--- src/rtl/buffer_serializer_pkg.sv ---
// Shared definitions for buffer_serializer: FSM state encoding and the
// constant functions that size the chunk counter.
package buffer_serializer_pkg;

  typedef enum logic [1:0] {
    ST_IDLE = 2'd0,
    ST_REQ  = 2'd1,
    ST_CAPT = 2'd2,
    ST_SEND = 2'd3
  } state_e;

  // Number of chunks per word; a zero chunk width is trapped by the top-level check.
  function automatic int unsigned calc_nchunk(input int unsigned word_size,
                                              input int unsigned chunk_size);
    return (chunk_size == 0) ? 1 : (word_size / chunk_size);
  endfunction

  // Counter width, never below one bit so NCHUNK=1 still has a legal vector.
  function automatic int unsigned calc_cnt_width(input int unsigned nchunk);
    return (nchunk <= 1) ? 1 : $clog2(nchunk);
  endfunction

endpackage

--- src/rtl/buffer_serializer_chunk_shifter.sv ---
// Loadable shift register holding one buffer word and presenting the chunk
// currently at the outgoing end.
//   clk, rst   : clock, synchronous active-high reset
//   load       : capture load_data (takes priority over shift)
//   shift      : drop the presented chunk and move the next one into place
//   load_data  : word to capture
//   chunk      : current chunk (top bits if MSB_FIRST, else bottom bits)
module buffer_serializer_chunk_shifter #(
  parameter int unsigned WORD_SIZE  = 32,
  parameter int unsigned CHUNK_SIZE = 8,
  parameter bit          MSB_FIRST  = 1'b1
) (
  input  logic                  clk,
  input  logic                  rst,
  input  logic                  load,
  input  logic                  shift,
  input  logic [WORD_SIZE-1:0]  load_data,
  output logic [CHUNK_SIZE-1:0] chunk
);

  logic [WORD_SIZE-1:0] word_q;
  logic [WORD_SIZE-1:0] word_d;

  // Shift direction follows the end the chunk is taken from.
  always_comb begin
    word_d = word_q;
    if (load) begin
      word_d = load_data;
    end else if (shift) begin
      word_d = MSB_FIRST ? (word_q << CHUNK_SIZE) : (word_q >> CHUNK_SIZE);
    end
  end

  always_ff @(posedge clk) begin
    if (rst) begin
      word_q <= '0;
    end else begin
      word_q <= word_d;
    end
  end

  if (MSB_FIRST) begin : g_msb
    assign chunk = word_q[WORD_SIZE-1 -: CHUNK_SIZE];
  end else begin : g_lsb
    assign chunk = word_q[CHUNK_SIZE-1:0];
  end

endmodule

--- src/rtl/buffer_serializer.sv ---
// Drain stage for the circular word buffer: pops one word at a time and
// streams it out as WORD_SIZE/CHUNK_SIZE chunks on a valid/ready interface.
//   clk, rst  : clock, synchronous active-high reset
//   buf_empty : buffer empty flag (registered in the buffer)
//   buf_rd    : one-cycle pop request to the buffer
//   buf_data  : buffer data_out, valid the cycle after buf_rd
//   out_data  : current chunk
//   out_valid : chunk valid
//   out_ready : sink accepts the chunk when high with out_valid
//   out_last  : final chunk of a word
//   busy      : FSM is not idle
module buffer_serializer
  import buffer_serializer_pkg::*;
#(
  parameter int unsigned WORD_SIZE  = 32,
  parameter int unsigned CHUNK_SIZE = 8,
  parameter bit          MSB_FIRST  = 1'b1
) (
  input  logic                  clk,
  input  logic                  rst,
  input  logic                  buf_empty,
  output logic                  buf_rd,
  input  logic [WORD_SIZE-1:0]  buf_data,
  output logic [CHUNK_SIZE-1:0] out_data,
  output logic                  out_valid,
  input  logic                  out_ready,
  output logic                  out_last,
  output logic                  busy
);

  localparam int unsigned      NCHUNK   = calc_nchunk(WORD_SIZE, CHUNK_SIZE);
  localparam int unsigned      CNT_W    = calc_cnt_width(NCHUNK);
  localparam logic [CNT_W-1:0] CNT_LAST = CNT_W'(NCHUNK - 1);

  if ((CHUNK_SIZE == 0) || ((WORD_SIZE % CHUNK_SIZE) != 0)) begin : g_bad_chunk
    $error("buffer_serializer: CHUNK_SIZE must divide WORD_SIZE exactly");
  end

  state_e           state_q, state_d;
  logic [CNT_W-1:0] cnt_q, cnt_d;
  logic             buf_rd_q, buf_rd_d;
  logic             out_valid_q, out_valid_d;
  logic             out_last_q, out_last_d;
  logic             busy_q, busy_d;
  logic             load_c;
  logic             shift_c;

  // Next state; empty is only looked at in IDLE and on the last-chunk handshake,
  // both at least one cycle after the previous pop so the flag is current.
  always_comb begin
    state_d = state_q;
    cnt_d   = cnt_q;
    load_c  = 1'b0;
    shift_c = 1'b0;
    unique case (state_q)
      ST_IDLE: begin
        if (!buf_empty) state_d = ST_REQ;
      end
      ST_REQ: begin
        state_d = ST_CAPT;
      end
      ST_CAPT: begin
        load_c  = 1'b1;
        cnt_d   = '0;
        state_d = ST_SEND;
      end
      ST_SEND: begin
        if (out_ready) begin
          shift_c = 1'b1;
          if (cnt_q == CNT_LAST) begin
            cnt_d   = '0;
            state_d = buf_empty ? ST_IDLE : ST_REQ;
          end else begin
            cnt_d = cnt_q + CNT_W'(1);
          end
        end
      end
      default: begin
        state_d = ST_IDLE;
      end
    endcase

    // Outputs are the decode of the next state, so the flops mirror the state register.
    buf_rd_d    = (state_d == ST_REQ);
    out_valid_d = (state_d == ST_SEND);
    out_last_d  = (state_d == ST_SEND) && (cnt_d == CNT_LAST);
    busy_d      = (state_d != ST_IDLE);
  end

  always_ff @(posedge clk) begin
    if (rst) begin
      state_q     <= ST_IDLE;
      cnt_q       <= '0;
      buf_rd_q    <= 1'b0;
      out_valid_q <= 1'b0;
      out_last_q  <= 1'b0;
      busy_q      <= 1'b0;
    end else begin
      state_q     <= state_d;
      cnt_q       <= cnt_d;
      buf_rd_q    <= buf_rd_d;
      out_valid_q <= out_valid_d;
      out_last_q  <= out_last_d;
      busy_q      <= busy_d;
    end
  end

  buffer_serializer_chunk_shifter #(
    .WORD_SIZE  (WORD_SIZE),
    .CHUNK_SIZE (CHUNK_SIZE),
    .MSB_FIRST  (MSB_FIRST)
  ) u_shifter (
    .clk       (clk),
    .rst       (rst),
    .load      (load_c),
    .shift     (shift_c),
    .load_data (buf_data),
    .chunk     (out_data)
  );

  assign buf_rd    = buf_rd_q;
  assign out_valid = out_valid_q;
  assign out_last  = out_last_q;
  assign busy      = busy_q;

endmodule

--- config.mk ---
export PLATFORM = asap7
export DESIGN_NAME = buffer_serializer
export DESIGN_NICKNAME = d
export VERILOG_FILES = /design/src/rtl/buffer_serializer_pkg.sv /design/src/rtl/buffer_serializer_chunk_shifter.sv /design/src/rtl/buffer_serializer.sv
export SDC_FILE = /design/constraint.sdc
export NUM_CORES = 1
export LEC_CHECK = 0
export ABC_AREA = 1
export BUFFER_PORTS_ARGS = -buffer_cell BUFx3_ASAP7_75t_R
export CORE_ASPECT_RATIO = 0.75
export CORE_UTILIZATION = 51
export CORNER = TC
export DETAILED_ROUTE_END_ITERATION = 16
export GPL_TIMING_DRIVEN = 0
export PLACE_DENSITY = 0.89
export SLEW_MARGIN = 20
export SYNTH_ARGS = -nofsm -noshare
export SYNTH_HDL_FRONTEND = slang
export SYNTH_SLANG_ARGS = --single-unit
export TNS_END_PERCENT = 20
--- constraint.sdc ---
# times in ps, capacitances in fF
create_clock -name clk -period 190 [get_ports clk]
set_input_delay 38 -clock clk [delete_from_list [all_inputs] [get_ports clk]]
set_output_delay 38 -clock clk [all_outputs]
set_load 2 [all_outputs]
==> results of run 1 <==
==> layer usage <==
layer  share of wire  wire length, um
M5             0.049               33
M3              0.45              301
M4             0.093               62
M6                 0                0
M2              0.41              271
M7                 0                0
==> synthesized netlist by cell type, drive strengths merged <==
library cell,number,area (um2)
AND3,32,2.799
OR3,16,1.400
OAI21,25,2.916
NOR3,2,0.3208
DFFHQN,40,11.66
AND4,1,0.1021
AO21,1,0.08748
AOI21,28,3.266
OA21,11,1.123
NAND3,1,0.1604
BUF,29,3.047
INV,21,1.050
NAND2,12,1.050
AND2,1,0.08748
NOR2,39,3.528
==> timing repair <==
item                                    CTS  global route
hold buffers                              2             1
gates cloned                              9             0
gates resized for setup                  47             6
hold endpoints to repair                  2             1
setup buffers                             7             1
pin swaps                                 8             2
endpoints found under the setup margin   42            43
==> state kept, by name, indices dropped and copies added (netlist names) <==
register	flops
u_shifter.word_q	32
buf_rd	1
out_valid	1
busy	1
state_q	2
out_last	1
cnt_q	2
==> worst max path at each step <==
stage               start                   end  slack [ps]  cells past startpoint
2_1_floorplan  state_q[1]  u_shifter.word_q[12]          -9                      7
3_3_place_gp   state_q[1]  u_shifter.word_q[22]         -17                      7
3_5_place_dp   state_q[1]  u_shifter.word_q[15]         -18                      7
4_1_cts        state_q[1]  u_shifter.word_q[15]         -17                      7
5_1_grt        state_q[1]  u_shifter.word_q[15]         -25                      7
6_report       state_q[0]  u_shifter.word_q[13]         -20                      6
==> where the power goes <==
part	switching (mW)	total, mW	leakage (nW)	internal, mW
clock	0.0901	0.123	0.571	0.0334
sequential	0.00877	0.277	8.85	0.269
combinational	0.115	0.230	33.2	0.114
==> cells in the final DEF (no fill, tap or decap) <==
master,netlist,routed
BUFx3,2,55
AND2x2,1,1
OR3x1,16,16
OAI21x1,25,25
AOI21x1,28,28
NOR2x2,2,5
INVx3,2,4
INVx6,1,1
BUFx6f,2,19
NOR2x1,37,35
NOR3x1,2,2
INVx5,0,1
DFFHQNx1,40,40
OA21x2,11,11
AO21x1,1,1
BUFx2,21,17
INVx1,18,17
BUFx4f,0,1
INVx2,0,1
AND4x1,1,1
BUFx12f,4,7
NAND3x1,1,1
NAND2x1,12,12
AND3x1,32,32
==> stage by stage <==
stage | cells | hold WS, ps | util
global placement | 356 | 52.77 | 0.6162
finish | 383 | 9.530 | 0.6828
detailed placement | 356 | 53.46 | 0.6162
CTS | 382 | 2.677 | 0.6776
floorplan | 259 | 34.72 | -
global route | 383 | 6.617 | 0.6828
==> cell families after synthesis <==
group,after synthesis,share of synthesized area
DFF,40,0.3578
buffers and inverters,50,0.1257
AOI/OAI and AO/OA,65,0.2267
and+or+nand+nor,104,0.2898
==> worst max-delay path: cells and delay by family, from the launching register on <==
kind,cells,cell delay [ps]
AO/OA/AOI/OAI,1,15
buffers and inverters,3,64
flip-flops,1,61
AND/OR/NAND/NOR,2,51
==> layout make-up <==
type	count	area, um2	area share
sequential	40	11.66	0.2757
multi-input combinational	170	17.10	0.4042
timing repair buffer	66	7.042	0.1664
clock buffer	5	0.3645	0.008615
inverter	21	1.094	0.02584
clock inverter	3	0.2187	0.005169
buffer	28	3.368	0.07960
tap	50	1.458	0.03446
==> impl_metrics.ini, run 1 <==
[run]
drv_cap = 0

[synth]
syn-cell-area_um2 = 32.60
yosys_warnings = 1
syn-num-nets = 295
ys_ff_latch = 40
ys_seq_area_frac = 0.3578
synth.distinct_cells = 21
syn_inst = 259
post_synth.cell_area_avg_um2 = 0.1259

[floorplan]
die_w_um = 11.23
start_util = 0.5261
rows = 25
io_pins = 48
die_height_um = 8.924
core-area_um2 = 61.97
die-area_um2 = 100.2

[timing]
rsz0062_at_grt = yes
clock_skew_ps = 6.479
min_period_over_period = 1.104
hold_violations = 0
finalCriticalPeriod_ps = 209.8
fmax_mhz = 4765
fin_tns_setup_ps = -564.1
finalSetupViolations = 40
fin_ws_ps = -19.85
relSlewSlack = 0.7991
drv_slew = 0
worstMarginPinSlew_ps = 64.30

[critical_path]
rr_startpoint = state_q[0]
cp_cell_sequence = BUFx6f, INVx5, NOR2x2, BUFx6f, OR3x1, AOI21x1
cpPeakStageDelay_ps = 61
r2r-end = u_shifter.word_q[13]
cp-end-kind = register
critPathKind = register to register
arrival_ps = 250
required_ps = 230
startpoint_type = register
rrSetupSlack_ps = -20
rr_worst_depth = 6
path_max_fanout = 6
crit_path_frequent_cell = BUFx6f
critPathSlowestCell = DFFHQNx1

[cts]
numClockSinks = 40
htree_levels = 2
insertion_delay_ps = 57
cts-root-buf = BUFx2
path_clk_slew_ps = 43
cts_tree = built
cts_buffers = 5
cts_buffer_depth = 2

[route]
drt_iter0_drc = 42
wl_per_cell_um = 1.744
drtAntennaViolNets = 0
first_pass_iters = 4
drt-total-wl_um = 668
drc = 0
via_count = 2473
vias_per_cell = 6.457

[grt]
grt_usage = 0.08857
grt_pass1_vias = 2439
grt_pass1_wl_um = 1094
grt_util_m3 = 0.1598
use_m2 = 0.2038
top_usage_layer = M2
overflow = 0
gr-usage-m4 = 0.02884
grt_max_degree = 14

[placed_design]
gp_congestion = 0.5126
pre_cts_ws_ps = -17.69
dp_hpwl_um = 456.1
place_area_um2 = 38.19
port_buffers = 47

[finish]
final_layout_size_suffix_gt1_frac = 0.3694
n_antenna_cell = 0
fill_cells = 314
fin_area_um2 = 42.31
nNetsFinal = 368
syn_to_final_growth_pct = 29.78

[power_and_ir_drop]
total_power_mw = 0.6306
p_leak_nw = 42.64
vdd_drop_max_mv = 3.961
power_density_mw_per_mm2 = 14900

[run_status]
outcome = complete, but fails checks
violations = setup timing

[min_path]
min_from = buf_data[26]
holdPathStages = 4
hold_class = input pin to register
whs_endpoint = u_shifter.word_q[26]
(Power assumes the default switching activity.)
==> run 2, diff against run 1 <==
--- a/config.mk
+++ b/config.mk
@@ -6,11 +6,11 @@
 export NUM_CORES = 1
 export LEC_CHECK = 0
 export ABC_AREA = 1
-export BUFFER_PORTS_ARGS = -buffer_cell BUFx3_ASAP7_75t_R
 export CORE_ASPECT_RATIO = 0.75
-export CORE_UTILIZATION = 51
+export CORE_UTILIZATION = 57
 export CORNER = TC
 export DETAILED_ROUTE_END_ITERATION = 16
+export DONT_BUFFER_PORTS = 1
 export GPL_TIMING_DRIVEN = 0
 export PLACE_DENSITY = 0.89
 export SLEW_MARGIN = 20
==> run 2 against run 1 <==
The flow still finishes with violations (setup timing). Register-to-register slack about the same. Combinational power down 5%. Global-route usage up 0.94 points. Worst setup slack better by 1.4 ps. Clock-buffer cell count up 3. Critical endpoint is now u_shifter.word_q[17]. Largest cell class unchanged. Highest routed layer unchanged.
==> impl_metrics.ini, run 2 (synthesized netlist as in run 1, its figures left out) <==
[run_status]
outcome = complete, but fails checks
violations = setup timing

[timing]
fin_tns_setup_ps = -505.1
drv_slew = 0
rsz0062_at_grt = yes
fmax_mhz = 4798
fin_ws_ps = -18.43
finalCriticalPeriod_ps = 208.4
min_period_over_period = 1.097
hold_violations = 0
clock_skew_ps = 5.313
relSlewSlack = 0.7881
finalSetupViolations = 37
worstMarginPinSlew_ps = 67.80

[power_and_ir_drop]
total_power_mw = 0.6602
p_leak_nw = 38.19
power_density_mw_per_mm2 = 16420
vdd_drop_max_mv = 7.281

[min_path]
hold_class = input pin to register

[cts]
path_clk_slew_ps = 36
insertion_delay_ps = 55
numClockSinks = 40
htree_levels = 2
cts_buffers = 5
cts_buffer_depth = 2
cts-root-buf = BUFx2
cts_tree = built

[route]
vias_per_cell = 6.744
first_pass_iters = 4
drt-total-wl_um = 703
wl_per_cell_um = 1.937
routed-wl-m3_um = 337
wl_m2_um = 259
dr_wl_m4_um = 71
drt_iter0_drc = 51
highest_layer = M5
via_count = 2448
drtAntennaViolNets = 0
drc = 0

[critical_path]
critPathSlowestCell = DFFHQNx1
startpoint = state_q[0]
rrSetupSlack_ps = -18
arrival_ps = 249
crit_path_frequent_cell = BUFx6f
cp.depth = 7
cpLargestDelayFamily = buffers and inverters
cp_cell_sequence = BUFx6f, INVx5, NOR2x2, BUFx6f, BUFx6f, OR3x1, AOI21x1
cp-end-kind = register
required_ps = 231
rr_startpoint = state_q[0]
startpoint_type = register
r2r-end = u_shifter.word_q[17]
path_buf_inv = 4
endpoint = u_shifter.word_q[17]
path_max_fanout = 5
critPathKind = register to register
cpPeakStageDelay_ps = 59
rr_worst_depth = 7

[placed_design]
place_area_um2 = 33.96
gp_congestion = 0.5173
dp_hpwl_um = 447.9
port_buffers = 0
pre_cts_ws_ps = -18.50

[floorplan]
io_pins = 48
die-area_um2 = 91.75
die_w_um = 10.73
start_util = 0.6038
rows = 23
die_height_um = 8.549
core-area_um2 = 53.99

[grt]
grt_pass1_vias = 2366
overflow = 0
grt_pass1_wl_um = 1105
grt_usage = 0.09795
grt_max_degree = 13

[finish]
final_layout_size_suffix_gt1_frac = 0.3407
fill_cells = 225
largest_reg_flops = 32
n_antenna_cell = 0
top_register = u_shifter.word_q
final_cell_mix = BUFx2 (45), DFFHQNx1 (40), NOR2x1 (34)
nNetsFinal = 352
reg.largest.list = u_shifter.word_q x32, cnt_q x2, state_q x2
fin_util = 0.7445
final_common_cell = BUFx2
syn_to_final_growth_pct = 23.30
fin_area_um2 = 40.20

[run]
drv_cap = 0
run 2: report_power, final:
group / switching (mW) / internal [mW]
Clock: 0.0835 / 0.0802
Combinational: 0.114 / 0.105
Sequential: 0.00894 / 0.269
Total: 0.207 / 0.453
run 2: tightest hold or removal path: stages:
cell	delay [ps]
AND3x1	14
OAI21x1	13
AOI21x1	9
run 2: worst min path at each step:
stage | from | endpoint | slack (ps) | cells after the start
3_3_place_gp | buf_empty | busy | 35 | 1
2_1_floorplan | buf_empty | busy | 35 | 1
4_1_cts | buf_data[20] | u_shifter.word_q[20] | 0.07 | 3
5_1_grt | buf_data[13] | u_shifter.word_q[13] | -0.008 | 3
3_5_place_dp | buf_empty | busy | 35 | 1
6_report | buf_data[13] | u_shifter.word_q[13] | 2 | 3
run 2: per-layer routing:
layer	vias up	GRT usage
M1	958	-
M2	1273	0.2078
M3	178	0.1989
M4	39	0.03282
M5	0	0.03893
M6	0	0
M7	-	0
run 2: final cells by class:
| class | count | area [um2] | area share |
|---|---|---|---|
| timing repair buffer | 50 | 4.709 | 0.1172 |
| inverter | 21 | 1.094 | 0.02720 |
| multi-input combinational | 169 | 17.01 | 0.4233 |
| tap | 46 | 1.341 | 0.03337 |
| clock buffer | 8 | 0.8894 | 0.02213 |
| buffer | 29 | 3.485 | 0.08669 |
| sequential | 40 | 11.66 | 0.2902 |
run 2: through the flow:
stage               instances  hold WS [ps]
finish                    363         2.318
CTS                       353       0.06760
floorplan                 259         34.72
global route              363     -0.008299
global placement          305         35.15
detailed placement        305         35.39
run 2: repair_timing:
item,in CTS,in global routing
resized for setup,35,12
hold buffers,23,10
setup endpoints to repair,34,47
gates cloned,7,0
setup buffers,10,0
pin swaps,5,7
hold endpoints to repair,23,10
==> run 3, diff against run 2 <==
==> constraint.sdc (replaced) <==
# times in ps, capacitances in fF
create_clock -name clk -period 190 [get_ports clk]
set_input_delay 38 -clock clk [delete_from_list [all_inputs] [get_ports clk]]
set_output_delay 38 -clock clk [all_outputs]
set_load 5 [all_outputs]
==> run 3 against run 2 <==
Non-clock buffer count stayed put. Worst hold slack better by 0.16 ps. Core utilization is 0.24 points higher. Combinational power is 2% higher. Routed wire length is 0.85% higher. The flow still finishes with violations (setup timing). Die area stayed put. Sequential cell count stayed put. Critical path type unchanged. Highest routed layer unchanged.
==> impl_metrics.ini, run 3 (synthesized netlist as in run 1, its figures left out) <==
[timing]
drv_slew = 0
fin_ws_ps = -18.76
relSlewSlack = 0.7829
min_period_over_period = 1.099
fmax_mhz = 4790
finalSetupViolations = 41
rsz0062_at_grt = yes
finalCriticalPeriod_ps = 208.8
clock_skew_ps = 6.215
worstMarginPinSlew_ps = 69.48
hold_violations = 0

[route]
wl_per_cell_um = 1.953
first_pass_iters = 3
via_count = 2439
drc = 0
routed-wl-m3_um = 340
vias_per_cell = 6.719
wl_m2_um = 263
dr_wl_m4_um = 68
drtAntennaViolNets = 0
drt-total-wl_um = 709
drt_iter0_drc = 49

[finish]
top_register = u_shifter.word_q
syn_to_final_growth_pct = 23.70
fin_area_um2 = 40.33
final_layout_size_suffix_gt1_frac = 0.3438
stdcell_count = 363
fin_util = 0.7470
n_antenna_cell = 0
nNetsFinal = 352
largest_reg_flops = 32
fill_cells = 222
final_cell_mix = BUFx2 (45), DFFHQNx1 (40), NOR2x1 (34)
reg.largest.list = u_shifter.word_q x32, cnt_q x2, state_q x2
final_common_cell = BUFx2

[critical_path]
path_max_fanout = 5
critPathKind = register to register
rrSetupSlack_ps = -19
crit_path_frequent_cell = BUFx6f
arrival_ps = 250
startpoint_type = register
cpPeakStageDelay_ps = 59
cp_cell_sequence = BUFx6f, INVx5, NOR2x2, BUFx6f, BUFx6f, OR3x1, AOI21x1
required_ps = 231
critPathSlowestCell = DFFHQNx1
cp-end-kind = register

[min_path]
hold_class = input pin to register

[cts]
cts_buffer_depth = 2
path_clk_slew_ps = 36
cts_buffers = 5
htree_levels = 2
numClockSinks = 40
insertion_delay_ps = 56
cts_tree = built
cts-root-buf = BUFx2

[floorplan]
io_pins = 48
die-area_um2 = 91.75
start_util = 0.6038
rows = 23
die_w_um = 10.73
core-area_um2 = 53.99
die_height_um = 8.549

[run_status]
violations = setup timing
outcome = complete, but fails checks

[power_and_ir_drop]
switching_power_mw = 0.2121
seqPwrFrac = 0.417
switching_share = 0.3183
power_density_mw_per_mm2 = 16520
p_leak_nw = 38.61
power.internal_mw = 0.4541
p_comb_frac = 0.336
vdd_drop_max_mv = 7.362
total_power_mw = 0.6662
clkPwrFrac = 0.247

[placed_design]
place_area_um2 = 33.96
pre_cts_ws_ps = -18.50
placed_cells = 305
dp_hpwl_um = 447.9
port_buffers = 0
gp_congestion = 0.5173

[grt]
grt_pass1_vias = 2356
grt_max_degree = 13
grt_usage = 0.09867
overflow = 0
grt_pass1_wl_um = 1109

[run]
drv_cap = 0
## run 3: worst max-delay path, delay by kind of cell (launching register included)
family          cells  cell delay (ps)
simple gates        2               45
flops               1               59
compound gates      1               14
buf+inv             4               75
## run 3: timing repair
action,in CTS,in global routing
setup buffers,10,0
pin swaps,5,7
hold endpoints to repair,23,10
setup endpoints to repair,42,47
hold buffers,23,10
resized for setup,43,9
cloned,7,0
## run 3: power by group through the flow
| stage | clock network [mW] | logic (mW) | registers, mW |
|---|---|---|---|
| floorplan | 0 | 0.152 | 0.288 |
| global placement | 0 | 0.164 | 0.288 |
| detailed placement | 0 | 0.165 | 0.289 |
| CTS | 0.163 | 0.215 | 0.277 |
| global route | 0.172 | 0.231 | 0.278 |
| finish | 0.165 | 0.224 | 0.278 |
## run 3: layout make-up
class | instances | area, um2 | area share
multi-input cells | 169 | 17.01 | 0.4219
flip-flops and latches | 40 | 11.66 | 0.2892
repair buffers | 50 | 4.709 | 0.1168
plain buffers | 29 | 3.601 | 0.08930
well taps | 46 | 1.341 | 0.03326
inverters | 21 | 1.108 | 0.02748
clock buffers | 8 | 0.8894 | 0.02205
## run 3: through the flow
stage / TNS [ps] / hold WS [ps]
3_5_place_dp: -519.7 / 35.39
2_1_floorplan: -260.2 / 34.72
5_1_grt: -831.6 / -0.008174
3_3_place_gp: -470.8 / 35.15
4_1_cts: -450.5 / 0.06760
6_report: -505.7 / 2.483
## run 3: final timing paths
| path | start | to | cells past startpoint |
|---|---|---|---|
| hold / removal | buf_data[13] | u_shifter.word_q[13] | 3 |
| setup / recovery | state_q[0] | u_shifter.word_q[17] | 7 |
| setup reg to reg | state_q[0] | u_shifter.word_q[17] | 7 |
| hold reg to reg | u_shifter.word_q[13] | u_shifter.word_q[21] | 3 |
## run 3: per-layer routing
layer | vias to the layer above | share of wire | track usage
M3 | 168 | 0.48 | 0.1993
M1 | 958 | - | -
M6 | 0 | 0 | 0
M4 | 37 | 0.096 | 0.03237
M5 | 0 | 0.052 | 0.04380
M2 | 1276 | 0.37 | 0.2073
M7 | - | 0 | 0
